File: config.mk
export PLATFORM = asap7
export DESIGN_NAME = rx_byte_assembler_flat
export DESIGN_NICKNAME = d
export VERILOG_FILES = /design/src/rtl/uart_pkg.sv /design/src/rtl/rx_byte_assembler_if.sv /design/src/rtl/sync_fifo.sv /design/src/rtl/rx_byte_assembler.sv /design/src/flat_wrapper.sv
export SDC_FILE = /design/constraint.sdc
export NUM_CORES = 1
export LEC_CHECK = 0
export ABC_AREA = 1
export BUFFER_PORTS_ARGS = -buffer_cell BUFx2_ASAP7_75t_R
export CORE_UTILIZATION = 35
export CORNER = TC
export DETAILED_ROUTE_END_ITERATION = 6
export HOLD_SLACK_MARGIN = 3.0
export MAX_ROUTING_LAYER = M5
export SYNTH_ARGS = -nofsm -noshare
export SYNTH_HDL_FRONTEND = slang
export SYNTH_HIERARCHICAL = 1
export SYNTH_MINIMUM_KEEP_SIZE = 0
export SYNTH_SLANG_ARGS = --single-unit
File: constraint.sdc
# times in ps, capacitances in fF
create_clock -name clk -period 257 [get_ports clk]
set_input_delay 77.1 -clock clk [delete_from_list [all_inputs] [get_ports clk]]
set_output_delay 77.1 -clock clk [all_outputs]
set_load 3 [all_outputs]
File: src/rtl/uart_pkg.sv
// Shared types and constants for the UART receive-side byte assembler.
//   DATA_BITS_DEFAULT : default frame data width
//   rx_asm_state_e    : assembler FSM states (IDLE, SHIFT, WAIT_STOP)
//   rx_entry_t        : one received byte plus its framing-error sideband
package uart_pkg;

    localparam int unsigned DATA_BITS_DEFAULT = 8;

    typedef enum logic [1:0] {
        IDLE      = 2'd0,
        SHIFT     = 2'd1,
        WAIT_STOP = 2'd2
    } rx_asm_state_e;

    // Layout matches the {frame_err, data} word the assembler commits.
    typedef struct packed {
        logic                         frame_err;
        logic [DATA_BITS_DEFAULT-1:0] data;
    } rx_entry_t;

endpackage

File: src/rtl/rx_byte_assembler_if.sv
// Host-side valid/ready byte interface of rx_byte_assembler.
//   data_out           : received byte
//   data_out_frame_err : byte had a bad stop bit
//   data_out_valid     : data_out is valid
//   data_out_ready     : host accepts data_out this cycle
// Modports: master (assembler side), slave (host side).
interface rx_byte_assembler_if
    import uart_pkg::*;
#(
    parameter int unsigned DATA_BITS = DATA_BITS_DEFAULT
);
    logic [DATA_BITS-1:0] data_out;
    logic                 data_out_frame_err;
    logic                 data_out_valid;
    logic                 data_out_ready;

    modport master (
        output data_out,
        output data_out_frame_err,
        output data_out_valid,
        input  data_out_ready
    );

    modport slave (
        input  data_out,
        input  data_out_frame_err,
        input  data_out_valid,
        output data_out_ready
    );
endinterface

File: src/rtl/sync_fifo.sv
// Synchronous first-word fall-through FIFO.
//   clk, rst_n : clock, asynchronous active-low reset (clears storage too)
//   wr_en      : push wr_data; accepted when not full, or when full and
//                rd_en pops in the same cycle
//   wr_data    : entry to push
//   full       : DEPTH entries held
//   rd_en      : pop the head entry (ignored when empty)
//   rd_data    : head entry, valid whenever empty=0
//   empty      : no entries held
module sync_fifo #(
    parameter int unsigned WIDTH = 9,
    parameter int unsigned DEPTH = 4
) (
    input  logic             clk,
    input  logic             rst_n,
    input  logic             wr_en,
    input  logic [WIDTH-1:0] wr_data,
    output logic             full,
    input  logic             rd_en,
    output logic [WIDTH-1:0] rd_data,
    output logic             empty
);
    localparam int unsigned AW = $clog2(DEPTH);
    localparam int unsigned CW = AW + 1;

    logic [WIDTH-1:0] mem [DEPTH];
    logic [AW-1:0]    wr_ptr;
    logic [AW-1:0]    rd_ptr;
    logic [CW-1:0]    count;
    logic             do_push;
    logic             do_pop;

    assign full    = (count == CW'(DEPTH));
    assign empty   = (count == '0);
    assign do_pop  = rd_en && !empty;
    // When full, a same-cycle pop frees the slot the push writes into.
    assign do_push = wr_en && (!full || do_pop);
    assign rd_data = mem[rd_ptr];

    always_ff @(posedge clk or negedge rst_n) begin
        if (!rst_n) begin
            for (int unsigned i = 0; i < DEPTH; i++) begin
                mem[i] <= '0;
            end
            wr_ptr <= '0;
            rd_ptr <= '0;
            count  <= '0;
        end else begin
            if (do_push) begin
                mem[wr_ptr] <= wr_data;
                wr_ptr      <= wr_ptr + 1'b1;
            end
            if (do_pop) begin
                rd_ptr <= rd_ptr + 1'b1;
            end
            case ({do_push, do_pop})
                2'b10:   count <= count + 1'b1;
                2'b01:   count <= count - 1'b1;
                default: count <= count;
            endcase
        end
    end
endmodule

File: src/rtl/rx_byte_assembler.sv
// Receive byte assembler: shifts bit_detector's per-bit pulses LSB-first
// into a byte and hands completed bytes to the host over valid/ready.
// Build option: define RX_FIFO_EN to buffer bytes in a FIFO_DEPTH-entry
// first-word fall-through FIFO instead of a single output register.
// Ports:
//   clk, rst_n   : clock, asynchronous active-low reset
//   active_rx    : frame in data/stop phase
//   bit_ready    : one-cycle pulse, rx_bit holds the sampled data bit
//   rx_bit       : sampled data bit
//   done         : one-cycle pulse at end of stop bit
//   framing_err  : qualifies done, stop bit sampled low
//   host         : data_out / data_out_frame_err / data_out_valid / data_out_ready
//   overrun_err  : sticky, a completed byte was dropped (buffer full)
//   err_clear    : clears overrun_err (a same-cycle overrun wins)
//   busy         : frame assembly in progress
module rx_byte_assembler
    import uart_pkg::*;
#(
    parameter int unsigned DATA_BITS  = DATA_BITS_DEFAULT,
    parameter int unsigned FIFO_DEPTH = 4
) (
    input  logic                clk,
    input  logic                rst_n,
    input  logic                active_rx,
    input  logic                bit_ready,
    input  logic                rx_bit,
    input  logic                done,
    input  logic                framing_err,
    rx_byte_assembler_if.master host,
    output logic                overrun_err,
    input  logic                err_clear,
    output logic                busy
);
    localparam int unsigned CNT_W = $clog2(DATA_BITS + 1);

    if (FIFO_DEPTH < 2 || (FIFO_DEPTH & (FIFO_DEPTH - 1)) != 0) begin : g_fifo_depth_check
        $error("FIFO_DEPTH must be a power of two, at least 2");
    end

    rx_asm_state_e        state;
    logic [DATA_BITS-1:0] shreg;
    logic [CNT_W-1:0]     bit_cnt;
    logic [CNT_W-1:0]     cnt_inc;
    logic                 last_bit;
    logic                 commit;
    logic                 overrun_set;

    assign cnt_inc  = bit_cnt + 1'b1;
    assign last_bit = (cnt_inc == CNT_W'(DATA_BITS));
    assign commit   = (state == WAIT_STOP) && done;
    assign busy     = (state != IDLE);

    // bit_cnt is returned to zero on every exit to IDLE, so the IDLE branch
    // can reuse the same shift/count step for a bit arriving with active_rx.
    always_ff @(posedge clk or negedge rst_n) begin
        if (!rst_n) begin
            state   <= IDLE;
            shreg   <= '0;
            bit_cnt <= '0;
        end else begin
            case (state)
                IDLE: begin
                    if (active_rx) begin
                        state <= SHIFT;
                        if (bit_ready) begin
                            shreg   <= {rx_bit, shreg[DATA_BITS-1:1]};
                            bit_cnt <= cnt_inc;
                            if (last_bit) begin
                                state <= WAIT_STOP;
                            end
                        end
                    end
                end
                SHIFT: begin
                    if (done || !active_rx) begin
                        // Short frame: partial byte is discarded silently.
                        state   <= IDLE;
                        bit_cnt <= '0;
                    end else if (bit_ready) begin
                        shreg   <= {rx_bit, shreg[DATA_BITS-1:1]};
                        bit_cnt <= cnt_inc;
                        if (last_bit) begin
                            state <= WAIT_STOP;
                        end
                    end
                end
                WAIT_STOP: begin
                    // Extra bit_ready pulses are ignored; done commits,
                    // losing active_rx without done aborts.
                    if (done || !active_rx) begin
                        state   <= IDLE;
                        bit_cnt <= '0;
                    end
                end
                default: begin
                    state   <= IDLE;
                    bit_cnt <= '0;
                end
            endcase
        end
    end

`ifdef RX_FIFO_EN
    logic                 pop;
    logic                 fifo_full;
    logic                 fifo_empty;
    logic [DATA_BITS:0]   head;

    assign pop = host.data_out_valid && host.data_out_ready;

    sync_fifo #(
        .WIDTH (DATA_BITS + 1),
        .DEPTH (FIFO_DEPTH)
    ) u_fifo (
        .clk     (clk),
        .rst_n   (rst_n),
        .wr_en   (commit),
        .wr_data ({framing_err, shreg}),
        .full    (fifo_full),
        .rd_en   (pop),
        .rd_data (head),
        .empty   (fifo_empty)
    );

    assign host.data_out           = head[DATA_BITS-1:0];
    assign host.data_out_frame_err = head[DATA_BITS];
    assign host.data_out_valid     = !fifo_empty;
    assign overrun_set             = commit && fifo_full && !pop;
`else
    // The register is free when empty or being accepted this cycle, which
    // lets a commit replace an accepted byte without a bubble.
    always_ff @(posedge clk or negedge rst_n) begin
        if (!rst_n) begin
            host.data_out           <= '0;
            host.data_out_frame_err <= 1'b0;
            host.data_out_valid     <= 1'b0;
        end else if (commit && (!host.data_out_valid || host.data_out_ready)) begin
            host.data_out           <= shreg;
            host.data_out_frame_err <= framing_err;
            host.data_out_valid     <= 1'b1;
        end else if (host.data_out_valid && host.data_out_ready) begin
            host.data_out_valid     <= 1'b0;
        end
    end

    assign overrun_set = commit && host.data_out_valid && !host.data_out_ready;
`endif

    always_ff @(posedge clk or negedge rst_n) begin
        if (!rst_n) begin
            overrun_err <= 1'b0;
        end else if (overrun_set) begin
            overrun_err <= 1'b1;
        end else if (err_clear) begin
            overrun_err <= 1'b0;
        end
    end
endmodule

File: src/flat_wrapper.sv
// flat-port wrapper written by rule: the top's interface ports become plain ports
module rx_byte_assembler_flat import uart_pkg::*;
#(
    parameter int unsigned DATA_BITS  = DATA_BITS_DEFAULT,
    parameter int unsigned FIFO_DEPTH = 4
)
  (clk, rst_n, active_rx, bit_ready, rx_bit, done, framing_err, overrun_err, err_clear, busy, host_data_out, host_data_out_frame_err, host_data_out_valid, host_data_out_ready);
  rx_byte_assembler_if #(.DATA_BITS(DATA_BITS)) host_i ();
  input  logic clk;
  input  logic rst_n;
  input  logic active_rx;
  input  logic bit_ready;
  input  logic rx_bit;
  input  logic done;
  input  logic framing_err;
  output logic overrun_err;
  input  logic err_clear;
  output logic busy;
  output wire logic [$bits(host_i.data_out)-1:0] host_data_out;
  output wire logic [$bits(host_i.data_out_frame_err)-1:0] host_data_out_frame_err;
  output wire logic [$bits(host_i.data_out_valid)-1:0] host_data_out_valid;
  input wire logic [$bits(host_i.data_out_ready)-1:0] host_data_out_ready;
  assign host_data_out = host_i.data_out;
  assign host_data_out_frame_err = host_i.data_out_frame_err;
  assign host_data_out_valid = host_i.data_out_valid;
  assign host_i.data_out_ready = host_data_out_ready;
  rx_byte_assembler #(.DATA_BITS(DATA_BITS), .FIFO_DEPTH(FIFO_DEPTH)) u_core (.clk(clk), .rst_n(rst_n), .active_rx(active_rx), .bit_ready(bit_ready), .rx_bit(rx_bit), .done(done), .framing_err(framing_err), .host(host_i), .overrun_err(overrun_err), .err_clear(err_clear), .busy(busy));
endmodule
Word-level counts from Yosys, hierarchy flattened:

Cells that the tools add are included.

* $add $sub $neg: 1
* eq/ne operators: 8
* muxes and demuxes: 21
* reductions and logical operators: 18

Operators by type and width (count)
* 8-bit 2-to-1 mux: 3
* 4-bit 2-to-1 mux: 4
* 8-bit one-hot mux with 2 select lines: 1
* 2-bit 2-to-1 mux: 7
* 4-bit one-hot mux with 3 select lines: 1
* 2-bit nonzero test: 4
* 2-bit != test (second input constant): 3
* 2-bit one-hot mux with 3 select lines: 1
* 1-bit logical AND: 5
* 4-bit by 1-bit adder with 4-bit output (second input constant): 1
* 4-bit == test (second input constant): 1
* 1-bit 2-to-1 mux: 4
* 4-bit AND reduction: 1
* 1-bit logical NOT: 3
* 3-bit by 1-bit != test with 1-bit output (second input constant): 1
* 3-bit by 2-bit != test with 1-bit output (second input constant): 1
* 3-bit AND reduction: 1
* 2-bit by 1-bit == test with 1-bit output (second input constant): 1
* 2-bit == test (second input constant): 1
* 2-bit logical NOT: 1
* 1-bit logical OR: 2
* 2-bit AND reduction: 1

* register bits: 25
* input port bits: 9
* output and inout port bits: 12
* logic and storage cells: 55

Longest topological paths before layout:

Gate-level depths: netlist of the first run.

* depth after elaboration: 6
* mapped depth: 7
* gate-level depth less buffers: 6

Worst setup path before layout of the first run:

OpenSTA, ideal clock, no wires.

* kind: reg-to-reg
* start point: register u_core.state[0]
* end point: register u_core/host.data_out[7] (netlist name)
* setup time: 27.8 ps
* arrival time: 205.0 ps
* required time: 229.2 ps
* slack: 24.2 ps
* stages on the path, launching flop included: 7
* buffers on the path: 1
* period minus slack after synthesis: 232.8 ps
* path through: DFFASRHQNx1 > NAND2x2 > NOR2x2 > NAND2x2 > BUFx6f > NAND2x1 > OAI21x1

* word-level cells in the longest chain between the ends: 3

Ends and longest elaborated chain
* start: declaration: RTL line rx_byte_assembler.sv:40 `rx_asm_state_e state;`
* start signal: assignment: RTL line rx_byte_assembler.sv:57 `state <= IDLE;`
* start signal: assignment: RTL line rx_byte_assembler.sv:64 `state <= SHIFT;`
* start signal: assignment: RTL line rx_byte_assembler.sv:69 `state <= WAIT_STOP;`
* 2-bit == test: RTL line rx_byte_assembler.sv:50 `assign commit = (state == WAIT_STOP) && done;`
* 1-bit logical AND: RTL line rx_byte_assembler.sv:50
* 1-bit logical AND: RTL line rx_byte_assembler.sv:137 `end else if (commit && (!host.data_out_valid || host.data_out_ready)) begin`

Every way passes these cells.
A chain may end at the register's enable or synchronous reset.

Worst setup path in the final report of the first run:

* start point: register u_core.state[1]
* end point: output port busy

* word-level cells in the longest chain between the ends: 1

Ends and longest elaborated chain
* 2-bit nonzero test: RTL line rx_byte_assembler.sv:51 `assign busy = (state != IDLE);`
* end: declaration: RTL line flat_wrapper.sv:18 `output logic busy;`

Every way passes these cells.

==> results of run 1 <==
-- area by class of cell --
cell class / instances / area (um2) / area share [%]
inverter: 29 / 1.31 / 5.33
multi-input combinational: 82 / 8.84 / 35.9
tap: 54 / 1.57 / 6.40
clock buffer: 4 / 0.292 / 1.18
timing repair buffer: 25 / 2.03 / 8.23
tie: 25 / 1.09 / 4.44
sequential: 25 / 9.48 / 38.5
-- repair_timing --
item / 4_1_cts / 5_1_grt
endpoints found under the hold margin: 0 / 0
gates resized for setup: 2 / 0
setup buffers: 3 / 0
endpoints found under the setup margin: 1 / 1
-- worst min-delay path by stage --
| stage | startpoint | end | slack [ps] | cells after the start |
|---|---|---|---|---|
| global placement | u_core/shreg[0]$_DFFE_PN0P_ | u_core/host.data_out[0]$_DFFE_PN0P_ | 58 | 1 |
| floorplan | u_core/shreg[0]$_DFFE_PN0P_ | u_core/host.data_out[0]$_DFFE_PN0P_ | 55 | 1 |
| finish | rst_n | u_core/host.data_out[5]$_DFFE_PN0P_ | 37 | 1 |
| global route | rst_n | u_core/host.data_out[5]$_DFFE_PN0P_ | 36 | 1 |
| detailed placement | u_core/shreg[0]$_DFFE_PN0P_ | u_core/host.data_out[0]$_DFFE_PN0P_ | 58 | 1 |
| CTS | rst_n | u_core/host.data_out[5]$_DFFE_PN0P_ | 38 | 1 |
-- per-layer routing --
layer | wire (um) | up-vias | global-route usage, %
M1 | - | 506 | -
M2 | 132 | 700 | 10.4
M3 | 152 | 33 | 8.67
M4 | 13 | 15 | 1.46
M5 | 13 | 0 | 1.95
M6 | 0 | 0 | -
M7 | 0 | - | -
-- kinds of logic (layout without fill, tap and decap cells) --
logic type / Yosys count / after routing / synth area share, %
compound gates: 32 / 32 / 18.1
simple gates: 48 / 48 / 23.9
other cells: 1 / 25 / 0.216
flops: 25 / 25 / 46.8
buf+inv: 33 / 58 / 9.36
xor+xnor: 2 / 2 / 1.58
-- stage by stage --
stage          utilization [%]  setup TNS (ps)  std cells  setup slack (ps)  instance area [um2]
2_1_floorplan                -               0        165              24.2                 21.3
3_3_place_gp              43.5               0        237              14.2                 24.0
3_5_place_dp              43.5               0        237              10.8                 24.0
4_1_cts                   44.7               0        244              1.37                 24.6
5_1_grt                   44.7           -4.53        244             -4.53                 24.6
6_report                  44.7               0        244              1.99                 24.6
-- cell usage in the layout, fill, tap and decap left out --
cell         count
OA21x2           7
AND3x1           6
AOI21x1         10
NOR2x2           3
NAND2x1         19
XOR2x2           1
TIEHIx1         25
INVx2            3
BUFx3            4
INVx1           26
NOR3x1           2
AO21x1           4
NAND2x2          3
AO31x2           1
DFFASRHQNx1     25
OAI22x1          1
OAI21x1          8
BUFx6f           2
NAND3x1          2
BUFx2           23
NOR2x1          13
AO22x1           1
XNOR2x2          1
-- report_power, final --
part	internal [mW]	leakage (nW)	switching [mW]
registers	0.138	4.36	0.0223
clock network	0.0160	0.273	0.0338
logic	0.0692	10.3	0.104
total	0.223	14.9	0.160
-- sequential cells by signal, summed over array words and instances, names as in the netlist --
signal / cells
u_core/host.data_out_frame_err: 1
u_core/host.data_out_valid: 1
u_core/shreg: 8
u_core/host.data_out: 8
u_core/state: 2
u_core/bit_cnt: 4
u_core/overrun_err: 1
==> metrics.csv, run 1 <==
stage;metric;value;unit
route;drt pass-1 iters;3;
placed_design;HPWL after DPL;234;um
route;Vias;1254;
worst_setup_path;cell family with the largest share of critical-path delay;flip-flops;
placed_design;Final Wtd Congestion;0.532;
timing;Clock Skews;4.25;ps
worst_setup_path;reg2reg start;u_core/state[0]$_DFFE_PN0P_;
worst_setup_path;Max Fanout on Critical Path;2;
synth;Post-Syn Area per Cell;0.144;um2
die;Rows;27;
clock_network;Num CTS Buffers;3;
run_status;run status;complete, no violations;
die;Initial Util;36.7;%
worst_setup_path;slowest CP cell;DFFASRHQNx1;
timing;RSZ-0062 raised after global routing;true;
timing;Final min period;255;ps
worst_setup_path;crit path launch;u_core/state[1]$_DFFE_PN0P_;
clock_network;CTS H-tree lvls;1;
clock_network;Worst-path clk slew;41;ps
cells_and_area;layout cell share with drive strength beyond 1;25.3;%
grt;gr usage total;5.97;%
route;DRC;0;
route;Antenna Violating Nets Remaining;0;
synth;top_reg_cell synth;DFFASRHQNx1;
route;wire per inst;1.27;um
synth;area leader, netlist;DFFASRHQNx1;
timing;Final Cycle Share;99.2;%
timing;final setup vio count;0;
timing;hold slack final;37.2;ps
clock_network;clock sinks;25;
worst_setup_path;worst path required time;180;ps
pwr;Total Power;383;uW
pwr;PwrDens;15600;nW/um2
worst_setup_path;slowest stage delay, CP;69;ps
route;Routed WL;311;um
timing;Worst slew margin;64.1;%
worst_setup_path;critical path class;reg2out;
synth;ys async rst share;100;%
worst_setup_path;Crit path arrival time;178;ps
placed_design;number of I/O port buffers;20;
synth;Synth top area share;46.8;%
synth;YS warnings;33;
grt;largest net degree at the start of global routing;26;
clock_network;Clock Tree Root;BUFx2;
die;chip width;9.61;um
grt;vias in the first global route;1204;
worst_setup_path;Critical Path Start Type;flop;
cells_and_area;area grow syn2layout;21.5;%
cells_and_area;Antenna diodes;0;
clock_network;TritonCTS clock tree;done;
die;Core ar.;55.1;um2
worst_setup_path;critical path endpoint;busy;
synth;Synth Cell Area;20.3;um2
die;Die Area;92.3;um2
synth;Synth Register Bits;25;
synth;top cells by count, synth;26 x INVx1, 25 x DFFASRHQNx1, 19 x NAND2x1;
synth;largest cells by area after synthesis;DFFASRHQNx1 47%, NAND2x1 8.2%, AOI21x1 5.8%;
route;1st-iter DRT viols;38;
worst_setup_path;crit-path cells;BUFx3 -> NAND2x2 -> BUFx6f;
timing;Peak Freq;3920;MHz
clock_network;clk buf depth;2;
clock_network;Worst-Skew Late Latency;49;ps
pwr;Pleak;14.9;nW
synth;cell count after synthesis;141;
die;boundary pin count;21;
grt;Overflow after GRT;0;
timing;Worst-Margin Slew;115;ps
worst_setup_path;worst reg2reg endpoint;u_core/host.data_out[6]$_DFFE_PN0P_;
grt;first-pass GRT wire length;529;um
synth;post-synth cell types;23;
worst_setup_path;Reg2Reg Setup Slack;11;ps
route;Vias per Instance;5.14;
run;number of max-cap violations;0;
cells_and_area;Nets;200;
cells_and_area;fill count;302;
timing;Max Transition Viols Final;0;
min_path;Worst Hold Class;in2async;
worst_setup_path;CP Depth;3;
clock_network;hold_buf cts;0;
synth;Seq/Total Area, Yosys;46.8;%
synth;count leader, synth;INVx1;
worst_setup_path;worst r2r path cells;5;
pwr;Peak VDD IR;3.26;mV
timing;final hold vios;0;
worst_setup_path;crit path capture type;primary output;
die;DIE HEIGHT;9.61;um
worst_setup_path;Buf+Inv Stages, Crit Path;2;
Power figures use the tool's default switching activity.
==> run 2: changes to the inputs <==
==> constraint.sdc (replaced) <==
# times in ps, capacitances in fF
create_clock -name clk -period 270 [get_ports clk]
set_input_delay 81 -clock clk [delete_from_list [all_inputs] [get_ports clk]]
set_output_delay 81 -clock clk [all_outputs]
set_load 3 [all_outputs]
==> run 2 against run 1 <==
Combinational power fell by 7%. Die area did not move. Clock skew barely moved. Highest routed layer unchanged.
==> metrics.csv, run 2 (synthesis gave the netlist of run 1 again) <==
stage;metric;value;unit
die;Core ar.;55.1;um2
run;number of max-cap violations;0;
cells_and_area;most used cells in the layout excluding fill and tap cells;26 x INVx1, 25 x DFFASRHQNx1, 25 x TIEHIx1;
clock_network;Worst-Skew Late Latency;50;ps
worst_setup_path;crit path launch;u_core/state[0]$_DFFE_PN0P_;
worst_setup_path;critical path class;reg2out;
grt;largest net degree at the start of global routing;26;
worst_setup_path;crit path capture type;primary output;
clock_network;Clock Tree Root;BUFx2;
die;Initial Util;36.7;%
placed_design;number of I/O port buffers;20;
grt;Overflow after GRT;0;
grt;vias in the first global route;1226;
worst_setup_path;worst path required time;189;ps
die;DIE HEIGHT;9.61;um
cells_and_area;Nets;199;
timing;Peak Freq;3940;MHz
pwr;PwrDens;14800;nW/um2
route;Vias;1271;
run_status;run status;complete, no violations;
worst_setup_path;reg2reg start;u_core/state[1]$_DFFE_PN0P_;
cells_and_area;Antenna diodes;0;
clock_network;Num CTS Buffers;3;
timing;Clock Skews;4.23;ps
placed_design;HPWL after DPL;234;um
route;Routed WL;313;um
cells_and_area;area grow syn2layout;20.7;%
route;Antenna Violating Nets Remaining;0;
timing;Final min period;254;ps
clock_network;clock sinks;25;
min_path;Worst Hold Class;in2async;
route;DRC;0;
timing;RSZ-0062 raised after global routing;false;
cells_and_area;most common cell after layout, fill and taps aside;INVx1;
route;Vias per Instance;5.23;
worst_setup_path;worst reg2reg endpoint;u_core/host.data_out[6]$_DFFE_PN0P_;
die;boundary pin count;21;
timing;Max Transition Viols Final;0;
pwr;Pleak;14.6;nW
worst_setup_path;Crit path arrival time;173;ps
clock_network;# resized after CTS;0;
worst_setup_path;Reg2Reg Setup Slack;18;ps
grt;gr usage total;5.97;%
grt;first-pass GRT wire length;536;um
clock_network;TritonCTS clock tree;done;
timing;Worst slew margin;64.1;%
route;wire per inst;1.29;um
timing;final hold vios;0;
timing;hold slack final;40.2;ps
clock_network;Worst-path clk slew;42;ps
route;1st-iter DRT viols;49;
worst_setup_path;worst r2r path cells;7;
timing;Final TNS setup;0;ps
cells_and_area;Top Registers;u_core/host.data_out x8, u_core/shreg x8, u_core/bit_cnt x4;
worst_setup_path;Critical Path Start Type;flop;
timing;final setup vio count;0;
die;Rows;27;
clock_network;clk buf depth;2;
placed_design;Final Wtd Congestion;0.528;
clock_network;CTS H-tree lvls;1;
timing;Final Cycle Share;94.1;%
timing;Worst-Margin Slew;115;ps
worst_setup_path;Max Fanout on Critical Path;2;
die;chip width;9.61;um
die;Die Area;92.3;um2
pwr;Peak VDD IR;2.39;mV
route;drt pass-1 iters;2;
cells_and_area;layout cell share with drive strength beyond 1;24.9;%
run 2: cell count changes in the layout (fill, tap and decap cells not counted), sizes merged:
cell	before	now
BUF	29	28
run 2: worst max path at each step:
stage                                     endpoint  cells past startpoint
6_report                                      busy                      2
5_1_grt        u_core/host.data_out[6]$_DFFE_PN0P_                      7
4_1_cts                                       busy                      2
3_5_place_dp           u_core/shreg[7]$_DFFE_PN0P_                      6
3_3_place_gp           u_core/shreg[7]$_DFFE_PN0P_                      6
2_1_floorplan  u_core/host.data_out[7]$_DFFE_PN0P_                      6
run 2: final cells by class:
type / count / area [um2]
Clock buffer: 4 / 0.292
Fill cell: 292 / 30.7
Timing Repair Buffer: 24 / 1.87
Tie cell: 25 / 1.09
Tap cell: 54 / 1.57
Multi-Input combinational cell: 82 / 8.84
Sequential cell: 25 / 9.48
Inverter: 29 / 1.31
run 2: through the flow:
stage | instance area, um2 | setup WS, ps | power, mW | utilization, % | cells
after floorplan | 21.3 | 37.2 | 0.292 | - | 165
after global placement | 23.9 | 23.2 | 0.309 | 43.4 | 236
after detailed placement | 23.9 | 17.6 | 0.311 | 43.4 | 236
after CTS | 24.5 | 14.7 | 0.365 | 44.4 | 243
after global routing | 24.5 | 7.44 | 0.377 | 44.4 | 243
final | 24.5 | 15.9 | 0.362 | 44.4 | 243
run 2: power by group:
group	switching, mW	internal (mW)
clock network	0.0327	0.0152
registers	0.0212	0.131
logic	0.0977	0.0636
total	0.152	0.210
run 2: what timing repair did:
| item | 4_1_cts | 5_1_grt |
|---|---|---|
| hold buffers | 0 | 0 |
| endpoints found under the setup margin | 1 | 0 |
| setup buffers | 3 | 0 |
run 2: routing by layer:
metal,GRT usage (%),routed length [um]
M2,10.0,127
M6,-,0
M4,1.51,18
M3,8.99,155
M5,1.91,11
M7,-,0
run 2: worst max-delay path, cell delays in order (launching register included):
cell	delay, ps
DFFASRHQNx1	77
NAND2x2	20
BUFx2	26
==> run 3: changes to the inputs <==
--- a/config.mk
+++ b/config.mk
@@ -6,12 +6,12 @@
 export NUM_CORES = 1
 export LEC_CHECK = 0
 export ABC_AREA = 1
-export BUFFER_PORTS_ARGS = -buffer_cell BUFx2_ASAP7_75t_R
+export BUFFER_PORTS_ARGS = -buffer_cell BUFx4_ASAP7_75t_R
 export CORE_UTILIZATION = 35
 export CORNER = TC
+export CTS_BUF_LIST = BUFx4_ASAP7_75t_R
 export DETAILED_ROUTE_END_ITERATION = 6
 export HOLD_SLACK_MARGIN = 3.0
-export MAX_ROUTING_LAYER = M5
 export SYNTH_ARGS = -nofsm -noshare
 export SYNTH_HDL_FRONTEND = slang
 export SYNTH_HIERARCHICAL = 1
==> run 3 against run 2 <==
Worst setup slack worse by 5.4 ps. Final cell count unchanged. Worst hold slack worse by 8.7 ps. Power up 4.8%. Largest power group unchanged.
==> metrics.csv, run 3 (synthesis gave the netlist of run 1 again) <==
stage;metric;value;unit
run_status;run status;complete, no violations;
worst_setup_path;worst path required time;189;ps
clock_network;hold_buf cts;0;
worst_setup_path;reg2reg start;u_core/state[1]$_DFFE_PN0P_;
route;M3 wire length;151;um
cells_and_area;Nets;199;
pwr;Pleak;15.9;nW
worst_setup_path;worst r2r path cells;7;
route;M4 wire length;18;um
worst_setup_path;Critical Path Start Type;flop;
timing;RSZ-0062 raised after global routing;false;
route;Vias;1256;
placed_design;number of I/O port buffers;20;
min_path;Worst Hold Class;in2async;
grt;first-pass GRT wire length;536;um
pwr;Total Power;379;uW
worst_setup_path;Buf+Inv Stages, Crit Path;1;
timing;Worst slew margin;69.1;%
grt;largest net degree at the start of global routing;26;
clock_network;Worst-Skew Late Latency;54;ps
die;Die Area;92.3;um2
worst_setup_path;crit path capture type;primary output;
clock_network;CTS H-tree lvls;1;
timing;hold slack final;31.5;ps
die;DIE HEIGHT;9.61;um
cells_and_area;Top Registers;u_core/host.data_out x8, u_core/shreg x8, u_core/bit_cnt x4;
pwr;Peak VDD IR;3.65;mV
route;DRC;0;
worst_setup_path;crit-path cells;NAND2x2 -> BUFx4;
clock_network;clk buf depth;2;
worst_setup_path;Crit path arrival time;178;ps
timing;Final min period;259;ps
worst_setup_path;slowest CP cell;DFFASRHQNx1;
route;1st-iter DRT viols;18;
clock_network;clock sinks;25;
clock_network;Worst-path clk slew;27;ps
worst_setup_path;slowest stage delay, CP;74;ps
clock_network;Num CTS Buffers;3;
timing;final hold vios;0;
timing;Final TNS setup;0;ps
placed_design;placed cell area;24.5;um2
pwr;PwrDens;15100;nW/um2
timing;Peak Freq;3850;MHz
cells_and_area;most used cells in the layout excluding fill and tap cells;26 x INVx1, 25 x DFFASRHQNx1, 25 x TIEHIx1;
route;wire per inst;1.26;um
grt;Overflow after GRT;0;
cells_and_area;post-route cell area;25.2;um2
timing;Final Cycle Share;96.1;%
worst_setup_path;worst reg2reg endpoint;u_core/host.data_out[6]$_DFFE_PN0P_;
die;boundary pin count;21;
worst_setup_path;crit path launch;u_core/state[0]$_DFFE_PN0P_;
cells_and_area;layout cell share with drive strength beyond 1;24.9;%
die;Rows;27;
placed_design;HPWL after DPL;229;um
route;Antenna Violating Nets Remaining;0;
grt;vias in the first global route;1215;
cells_and_area;fin cells;243;
cells_and_area;Antenna diodes;0;
clock_network;Clock Tree Root;BUFx4;
placed_design;Final Wtd Congestion;0.526;
placed_design;Place WS;14.0;ps
route;Routed WL;306;um
worst_setup_path;cell family with the largest share of critical-path delay;flip-flops;
route;Vias per Instance;5.17;
cells_and_area;area grow syn2layout;24.2;%
placed_design;Post-Place Cells;236;
worst_setup_path;critical path endpoint;busy;
timing;Clock Skews;2.99;ps
worst_setup_path;Max Fanout on Critical Path;2;
timing;Max Transition Viols Final;0;
worst_setup_path;critical path class;reg2out;
cells_and_area;Layout Utilization;45.6;%
route;drt pass-1 iters;4;
die;chip width;9.61;um
timing;final worst slack;10.5;ps
die;Core ar.;55.1;um2
grt;gr usage total;4.58;%
cells_and_area;most common cell after layout, fill and taps aside;INVx1;
clock_network;Post-CTS Setup Bufs;3;
worst_setup_path;Reg2Reg Setup Slack;23;ps
route;M2 WL;124;um
clock_network;# resized after CTS;0;
run;number of max-cap violations;0;
timing;Worst-Margin Slew;99.0;ps
worst_setup_path;CP Depth;2;
clock_network;TritonCTS clock tree;done;
die;Initial Util;36.7;%
timing;final setup vio count;0;
## run 3: area by class of cell
| type | instances | area, um2 |
|---|---|---|
| tie | 25 | 1.09 |
| fill | 297 | 30.0 |
| sequential | 25 | 9.48 |
| clock buffer | 4 | 0.408 |
| inverter | 29 | 1.31 |
| tap | 54 | 1.57 |
| multi-input combinational | 82 | 8.84 |
| timing repair buffer | 24 | 2.45 |
## run 3: metal layers
layer,share of wire [%],vias up,track usage [%]
M7,0,-,0
M6,0,0,0
M5,3.9,0,1.81
M4,5.9,16,1.55
M3,49,36,8.78
M2,41,700,10.3
M1,-,504,-
## run 3: power by group
part           total, mW  switching, mW  internal [mW]
combinational      0.166         0.0977         0.0682
sequential         0.153         0.0212          0.132
clock             0.0601         0.0333         0.0268
## run 3: how the worst min path moves through the flow
| stage | from | to | slack [ps] | cells after the start |
|---|---|---|---|---|
| detailed placement | u_core/shreg[0]$_DFFE_PN0P_ | u_core/host.data_out[0]$_DFFE_PN0P_ | 58 | 1 |
| global placement | u_core/shreg[0]$_DFFE_PN0P_ | u_core/host.data_out[0]$_DFFE_PN0P_ | 58 | 1 |
| global route | rst_n | u_core/host.data_out[7]$_DFFE_PN0P_ | 31 | 1 |
| CTS | rst_n | u_core/host.data_out[7]$_DFFE_PN0P_ | 33 | 1 |
| floorplan | u_core/shreg[0]$_DFFE_PN0P_ | u_core/host.data_out[0]$_DFFE_PN0P_ | 55 | 1 |
| finish | rst_n | u_core/host.data_out[7]$_DFFE_PN0P_ | 31 | 1 |
